### config.mk
export PLATFORM = ihp-sg13g2
export DESIGN_NAME = input_handshake_unit_flat
export DESIGN_NICKNAME = d
export VERILOG_FILES = /design/src/rtl/input_handshake_unit_if.sv /design/src/rtl/input_handshake_unit.sv /design/src/flat_wrapper.sv
export SDC_FILE = /design/constraint.sdc
export NUM_CORES = 1
export LEC_CHECK = 0
export BUFFER_PORTS_ARGS = -buffer_cell sg13g2_buf_1
export CORE_AREA = 25 25 156 159
export CTS_CLUSTER_DIAMETER = 40
export CTS_CLUSTER_SIZE = 7
export DETAILED_ROUTE_END_ITERATION = 12
export DIE_AREA = 0 0 181 184
export GPL_ROUTABILITY_DRIVEN = 0
export HOLD_SLACK_MARGIN = 0.03
export PLACE_DENSITY = 0.56
export SLEW_MARGIN = 30
export SYNTH_ARGS = -nofsm -noshare
export SYNTH_HDL_FRONTEND = slang
export SYNTH_SLANG_ARGS = --single-unit
### constraint.sdc
create_clock -name clock -period 1.9 [get_ports clock]
set_input_delay 0.38 -clock clock [delete_from_list [all_inputs] [get_ports clock]]
set_output_delay 0.38 -clock clock [all_outputs]
set_load 0.02 [all_outputs]
### src/rtl/input_handshake_unit_if.sv
`default_nettype none
// ============================================================================
//  Module   : input_handshake_unit_if
//  Brief    : Signal bundle between the board/processor side and the IN-path
//             handshake unit (request, button, switches, stall, operand).
//  Revision : 1.0  initial release
// ============================================================================
interface input_handshake_unit_if #(
  parameter int SW_WIDTH   = 16,
  parameter int DATA_WIDTH = 32
);
  logic                  waitRequest;
  logic                  button;
  logic [SW_WIDTH-1:0]   switches;
  logic                  interruption;
  logic [DATA_WIDTH-1:0] IN_Data;
  logic                  dataValid;
  logic                  waitingLED;

  // Handshake unit side
  modport slave (
    input  waitRequest,
    input  button,
    input  switches,
    output interruption,
    output IN_Data,
    output dataValid,
    output waitingLED
  );

  // Board / processor side
  modport master (
    output waitRequest,
    output button,
    output switches,
    input  interruption,
    input  IN_Data,
    input  dataValid,
    input  waitingLED
  );
endinterface
`default_nettype wire

### src/rtl/input_handshake_unit.sv
`default_nettype none
// ============================================================================
//  Module   : input_handshake_unit
//  Brief    : Stalls the processor while an IN instruction waits, debounces the
//             confirm button, latches the synchronised switches onto IN_Data
//             and releases the stall for exactly one cycle per press.
//  Revision : 1.0  initial release
// ============================================================================
module input_handshake_unit #(
  parameter int SW_WIDTH        = 16,
  parameter int DATA_WIDTH      = 32,
  parameter int DEBOUNCE_CYCLES = 50000
) (
  input  wire logic             clock,
  input  wire logic             reset,
  input_handshake_unit_if.slave bus
);

  localparam int c_CNT_W = $clog2(DEBOUNCE_CYCLES);
  localparam logic [c_CNT_W-1:0] c_CNT_MAX = c_CNT_W'(DEBOUNCE_CYCLES - 1);

  localparam logic [2:0] c_IDLE      = 3'd0;
  localparam logic [2:0] c_ARMED     = 3'd1;
  localparam logic [2:0] c_DEB_PRESS = 3'd2;
  localparam logic [2:0] c_DELIVER   = 3'd3;
  localparam logic [2:0] c_RELEASE   = 3'd4;

  logic                  r_btnMeta;
  logic                  r_btnSync;
  logic [SW_WIDTH-1:0]   r_swMeta;
  logic [SW_WIDTH-1:0]   r_swSync;

  logic [2:0]            r_state;
  logic [2:0]            w_nextState;
  logic [c_CNT_W-1:0]    r_count;
  logic                  w_cntClear;
  logic                  w_cntInc;
  logic                  w_latch;

  logic [DATA_WIDTH-1:0] r_inData;
  logic                  r_dataValid;
  logic                  r_waitingLED;
  logic                  w_dataValidNext;
  logic                  w_waitingLEDNext;

  // Two-flop synchronisers for the asynchronous button and switch inputs
  always_ff @(posedge clock or posedge reset) begin
    if (reset) begin
      r_btnMeta <= 1'b0;
      r_btnSync <= 1'b0;
      r_swMeta  <= '0;
      r_swSync  <= '0;
    end else begin
      r_btnMeta <= bus.button;
      r_btnSync <= r_btnMeta;
      r_swMeta  <= bus.switches;
      r_swSync  <= r_swMeta;
    end
  end

  // State register
  always_ff @(posedge clock or posedge reset) begin
    if (reset) begin
      r_state <= c_IDLE;
    end else begin
      r_state <= w_nextState;
    end
  end

  // Next-state and counter/latch control; an abort by waitRequest beats a completing debounce
  always_comb begin
    w_nextState = r_state;
    w_cntClear  = 1'b0;
    w_cntInc    = 1'b0;
    w_latch     = 1'b0;
    case (r_state)
      c_IDLE: begin
        // A button still held from before the request must be released first
        if (bus.waitRequest && !r_btnSync) begin
          w_nextState = c_ARMED;
        end
      end
      c_ARMED: begin
        if (!bus.waitRequest) begin
          w_nextState = c_IDLE;
        end else if (r_btnSync) begin
          w_nextState = c_DEB_PRESS;
          w_cntClear  = 1'b1;
        end
      end
      c_DEB_PRESS: begin
        if (!bus.waitRequest) begin
          w_nextState = c_IDLE;
        end else if (!r_btnSync) begin
          w_nextState = c_ARMED;
          w_cntClear  = 1'b1;
        end else if (r_count == c_CNT_MAX) begin
          w_nextState = c_DELIVER;
          w_latch     = 1'b1;
        end else begin
          w_cntInc = 1'b1;
        end
      end
      c_DELIVER: begin
        w_nextState = c_RELEASE;
        w_cntClear  = 1'b1;
      end
      c_RELEASE: begin
        if (r_btnSync) begin
          w_cntClear = 1'b1;
        end else if (r_count == c_CNT_MAX) begin
          w_nextState = c_IDLE;
        end else begin
          w_cntInc = 1'b1;
        end
      end
      default: begin
        w_nextState = c_IDLE;
      end
    endcase
  end

  // Output decode: dataValid lines up with the DELIVER cycle, LED trails the state by one cycle
  always_comb begin
    w_dataValidNext  = (w_nextState == c_DELIVER);
    w_waitingLEDNext = (r_state == c_ARMED) || (r_state == c_DEB_PRESS);
  end

  // Registered outputs
  always_ff @(posedge clock or posedge reset) begin
    if (reset) begin
      r_dataValid  <= 1'b0;
      r_waitingLED <= 1'b0;
    end else begin
      r_dataValid  <= w_dataValidNext;
      r_waitingLED <= w_waitingLEDNext;
    end
  end

  // Saturating debounce counter
  always_ff @(posedge clock or posedge reset) begin
    if (reset) begin
      r_count <= '0;
    end else if (w_cntClear) begin
      r_count <= '0;
    end else if (w_cntInc && (r_count != c_CNT_MAX)) begin
      r_count <= r_count + 1'b1;
    end
  end

  // Operand latch; holds until the next delivery
  always_ff @(posedge clock or posedge reset) begin
    if (reset) begin
      r_inData <= '0;
    end else if (w_latch) begin
      r_inData <= DATA_WIDTH'(r_swSync);
    end
  end

  assign bus.interruption = bus.waitRequest & (r_state != c_DELIVER);
  assign bus.IN_Data      = r_inData;
  assign bus.dataValid    = r_dataValid;
  assign bus.waitingLED   = r_waitingLED;

endmodule
`default_nettype wire

### src/flat_wrapper.sv
// flat-port wrapper written by rule: the top's interface ports become plain ports
module input_handshake_unit_flat 
#(
  parameter int SW_WIDTH        = 16,
  parameter int DATA_WIDTH      = 32,
  parameter int DEBOUNCE_CYCLES = 50000
)
  (clock, reset, bus_waitRequest, bus_button, bus_switches, bus_interruption, bus_IN_Data, bus_dataValid, bus_waitingLED);
  input_handshake_unit_if #(.SW_WIDTH(SW_WIDTH), .DATA_WIDTH(DATA_WIDTH)) bus_i ();
  input  wire logic clock;
  input  wire logic reset;
  input wire logic [$bits(bus_i.waitRequest)-1:0] bus_waitRequest;
  input wire logic [$bits(bus_i.button)-1:0] bus_button;
  input wire logic [$bits(bus_i.switches)-1:0] bus_switches;
  output wire logic [$bits(bus_i.interruption)-1:0] bus_interruption;
  output wire logic [$bits(bus_i.IN_Data)-1:0] bus_IN_Data;
  output wire logic [$bits(bus_i.dataValid)-1:0] bus_dataValid;
  output wire logic [$bits(bus_i.waitingLED)-1:0] bus_waitingLED;
  assign bus_i.waitRequest = bus_waitRequest;
  assign bus_i.button = bus_button;
  assign bus_i.switches = bus_switches;
  assign bus_interruption = bus_i.interruption;
  assign bus_IN_Data = bus_i.IN_Data;
  assign bus_dataValid = bus_i.dataValid;
  assign bus_waitingLED = bus_i.waitingLED;
  input_handshake_unit #(.SW_WIDTH(SW_WIDTH), .DATA_WIDTH(DATA_WIDTH), .DEBOUNCE_CYCLES(DEBOUNCE_CYCLES)) u_core (.clock(clock), .reset(reset), .bus(bus_i));
endmodule
# Yosys cells after proc, flatten, opt, wreduce, memory -nomap -nowiden
# Cells that the tools add are included.
[word_totals]
regBits = 71
input_bits = 20
wordCells = 50
[classes]
add_sub_neg = 1
eq_ne = 8
n_mux = 25
n_bitwise = 1
reduce_logical = 6
[op_table]
columns = ["op", "count"]
rows = [
  ["$mux 16", 2],
  ["$mux 3", 8],
  ["$add 16x1->16 const B", 1],
  ["$eq 16x16->1 const B", 1],
  ["$ne 16x16->1 const B", 1],
  ["$pmux 3 s5", 1],
  ["$mux 1", 12],
  ["$eq 3x2->1 const B", 3],
  ["$pmux 1 s4", 1],
  ["$eq 3x1->1 const B", 1],
  ["$eq 3x3->1 const B", 1],
  ["$logic_not 3->1", 1],
  ["$ne 3x2->1 const B", 1],
  ["$logic_and 1x1->1", 2],
  ["$pmux 1 s2", 1],
  ["$reduce_bool 2->1", 1],
  ["$and 1x1->1", 1],
  ["$logic_not 1->1", 1],
  ["$logic_or 1x1->1", 1],
]

# Depth between registers and ports, before layout
[logic_depth]
ltp_word = 8
mapped_depth = 7
ltp_nobuf = 5

# Worst setup path before layout
# OpenSTA, ideal clock, no wires.
[synth_path]
path_kind = "input -> register"
from = "input port bus_waitRequest"
to = "register u_core.r_count[3]"
setup_ns = 0.122
arrival_ns = 1.137
t_required_ns = 1.778
setup_slack_ns = 0.641
stages = 5
n_path_buf = 0
path_cell_list = "and2_1 nand2_1 a221oi_1 and4_1 mux2_1"
[synth_via]
elab_chain_len = 4
word_cells_on_any_way = 8
cone_classes = "6 x mux; 2 x reduce/logical"
[synth_lines]
columns = ["item", "line_no", "text"]
rows = [
  ["start, declared", "flat_wrapper.sv:12", "input wire logic [$bits(bus_i.waitRequest)-1:0] bus_waitRequest;"],
  ["$mux 1", "input_handshake_unit.sv:92", "if (!bus.waitRequest) begin"],
  ["$pmux 1 s2", "input_handshake_unit.sv:76", "case (r_state)"],
  ["$logic_and 1x1->1", "input_handshake_unit.sv:146", "end else if (w_cntInc && (r_count != c_CNT_MAX)) begin"],
  ["$reduce_bool 2->1 (no line)", "--", ""],
  ["end signal, assigned", "input_handshake_unit.sv:147", "r_count <= r_count + 1'b1;"],
  ["end, declared", "input_handshake_unit.sv:35", "logic [c_CNT_W-1:0] r_count;"],
]
# Several ways; a longest one is shown, not always the timed one.
# A chain may end at the register's enable or synchronous reset.

# Worst setup path after layout
[layout_path]
from = "register u_core.r_state[1]"
to = "output port bus_interruption"
[layout_via]
elab_chain_len = 2
[layout_lines]
columns = ["item", "line_no", "text"]
rows = [
  ["start, declared", "input_handshake_unit.sv:33", "logic [2:0] r_state;"],
  ["start signal, assigned", "input_handshake_unit.sv:64", "r_state <= c_IDLE;"],
  ["start signal, assigned", "input_handshake_unit.sv:66", "r_state <= w_nextState;"],
  ["$ne 3x2->1", "input_handshake_unit.sv:160", "assign bus.interruption = bus.waitRequest & (r_state != c_DELIVER);"],
  ["$and 1x1->1", "input_handshake_unit.sv:160", ""],
  ["end, declared", "flat_wrapper.sv:15", "output wire logic [$bits(bus_i.interruption)-1:0] bus_interruption;"],
]
# Every way passes these cells.

==> results.md <==
- R2r startpoint: u_core.r_state[1]$_DFF_PP0_
- Metal3 wire len: 3250 µm
- Grt total ovfl: 0
- Crit-path cells: nor2b_2 -> nand2_1 -> and2_1 -> buf_1
- Rows: 35
- Achievable Freq: 0.716 GHz
- GR Util Metal4: 0%
- Syn Area/Cell: 23.3 µm²
- CP Max Fanout: 6
- Via count: 1574
- Crit path from: u_core.r_state[1]$_DFF_PP0_
- Die Span Y: 184 µm
- Core area: 17300 µm²
- Critical path's slowest cell: dfrbpq_1
- TritonCTS Sinks: 71
- Fin crit share: 73.5%
- #FFs+latches synth: 71
- Worst Path Arrival: 1.02 ns
- Post-route ant nets: 0
- Post-CTS Setup Bufs: 0
- Cell with the most instances after synthesis: dfrbpq_1
- Max-cap violations: 0
- Total GRT Usage: 3.17%
- Antenna violations before repair: 0
- Peak supply drop: 3310 µV
- Crit-path leading delay family: simple AND/OR/NAND/NOR gates
- Starting Density: 28.9%
- Antenna fix cells: 0
- Port Buffers: 38
- Number of global-route vias before repair: 1746
- DR WL/cell: 25.4 µm
- CTS tree: built
- Min Tclk post-route: 1.40 ns
- Post-synthesis sequential area ratio: 69.6%
- Worst reg2reg path depth: 5
- Slew HR: 85.8%
- Post-DP Area: 5350 µm²
- Flop-to-flop setup slack: 0.56 ns
- Worst slew pin tran: 0.357 ns
- Final Max Tran Viols: 0
- Largest net degree at the start of global routing: 17
- DRT Metal2 WL: 4120 µm
- Post-route DRC: 0
- Post-synth top cells: dfrbpq_1, mux2_1, nor2_1
- Worst hold stages: 1
- Pre-antenna DRT Iters: 4
- # resized after CTS: 0
- Max incr delay on CP: 0.24 ns
- Number of DRC markers in iteration 0: 37
- Max-fanout violation count: 1
- P&R area growth vs syn: 15.8%
- CTS Hold Bufs: 0
- Clk slew on worst S/H paths: 0.03 ns
- Synthesized instance count: 215
- CTS H-tree depth: 4
- Worst Path Required: 1.52 ns
- Hold_sp: bus_switches[1]
- GRT busiest layer: Metal2
- Synth top area share: 69.6%
- Leakage: 745 nW
- Hpwl dp: 5770 µm
- Layout Nets: 304
- Top cells by area, synth: dfrbpq_1, mux2_1, nor2_1, xnor2_1, buf_1
- Failing checks: fanout limit
- Io pins: 55
- Final setup violation count: 0
- WP buf/inv: 1
- WL Metal4: 7 µm
- Synth cell types: 30
- Critical Path Start Type: flop
- CP endpoint: bus_interruption
- Setup TNS: 0 ns
- Final instance area: 5790 µm²
- Die area: 33300 µm²
- First-pass GRT wire length: 11800 µm
- Tap Cells: 0
- Mapped Area: 5000 µm²
- Hold Path Class: input pin to flop
- RSZ-0062 raised after global routing: no
- Layout cell share with drive strength beyond 1: 7.90%
- Pwr dens: 554 nW/µm²
- Die width: 181 µm
- Clock Skew: 0.00232 ns
- Critical path type: flop to primary output
- Reg2Reg Capture Point: u_core.r_count[3]$_DFFE_PP0P_
- Metal2 Track Usage GR: 7.96%
- GR Metal3 Demand/Resource: 5.07%
- Clock latency on the worst-skew pair: 0.32 ns
- Final hold viol count: 0
- Wirelength, routed: 7380 µm
- CTS root buffer: buf_4
- Max Buffers Root-to-Sink: 2
- Crit. End Element: primary output
- Status: finished, violations left
- Synth warnings: 1
- CTS Buf Count: 17
- Yosys top cell by area: dfrbpq_1
- Critical path depth in cells: 4
- DR vias/cell: 5.41
- Dominant synthesized flop cell: dfrbpq_1
## final cells by class
cell class | instances | area (µm²)
Clock inverter | 9 | 49.0
Tie cell | 16 | 116
Inverter | 10 | 54.4
Timing Repair Buffer | 57 | 417
Clock buffer | 17 | 392
Multi-Input combinational cell | 111 | 1280
Fill cell | 1102 | 11500
Sequential cell | 71 | 3480
## registers in the layout, summed over array words and instances (netlist names)
| register | count |
|---|---|
| u_core.bus.waitingLED | 1 |
| u_core.bus.IN_Data | 16 |
| u_core.r_swMeta | 16 |
| u_core.r_state | 3 |
| u_core.r_btnMeta | 1 |
| u_core.r_swSync | 16 |
| u_core.r_count | 16 |
| u_core.r_btnSync | 1 |
| u_core.bus.dataValid | 1 |
## layout by cell type (no fill, tap or decap), drive strengths merged
cell type	n
buf	74
dfrbpq	71
nor2	20
mux2	20
inv	19
tielo	16
nand2	11
xnor2	10
nor3	8
and2	6
and4	6
nand3	5
nor2b	4
o21ai	3
nor4	3
and3	2
nand4	2
a22oi	2
a221oi	2
a21o	2
nand2b	1
a21oi	1
nand3b	1
or2	1
or4	1
## worst reg2reg max path, stage delays in order, from the launching register on
cell and delay, ns:
dfrbpq_1 0.24, nor2b_2 0.17, nand2_1 0.10, a221oi_1 0.32, and4_1 0.24, mux2_1 0.16
## kinds of logic after synthesis
family,Yosys count,share of synthesized area (%)
and+or+nand+nor,71,13.3
AOI/OAI and AO/OA,10,2.25
muxes,20,7.26
other,1,0.145
DFF,71,69.6
xor gates and xnor gates,10,2.90
buffers and inverters,32,4.61
## power breakdown
part	switching [mW]	internal [mW]
Combinational	0.0596	0.0294
Sequential	0.0182	2.06
Clock	0.390	0.647
Total	0.468	2.74
## worst min path at each step
stage	slack, ns	end
floorplan	0.18	u_core.r_btnSync$_DFF_PP0_
global placement	0.18	u_core.r_swSync[11]$_DFF_PP0_
detailed placement	0.18	u_core.r_swSync[14]$_DFF_PP0_
CTS	0.12	u_core.r_swMeta[1]$_DFF_PP0_
global route	0.1	u_core.r_swMeta[1]$_DFF_PP0_
finish	0.14	u_core.r_swMeta[1]$_DFF_PP0_
## through the flow
step / hold slack (ns) / total power, mW / setup WS [ns] / utilization, % / instances
floorplan: 0.184 / 2.17 / 0.0744 / - / 230
global placement: 0.184 / 2.19 / 0.397 / 31.0 / 265
detailed placement: 0.184 / 2.19 / 0.375 / 31.0 / 265
CTS: 0.120 / 3.23 / 0.480 / 33.5 / 291
global route: 0.0994 / 3.31 / 0.400 / 33.5 / 291
finish: 0.136 / 3.21 / 0.504 / 33.5 / 291
## per-layer routing
metal | share of wire [%] | vias to the layer above
Metal5 | 0 | -
Metal3 | 44 | 2
Metal4 | 0.095 | 0
Metal1 | - | 895
Metal2 | 56 | 677
Power figures use the tool's default switching activity.
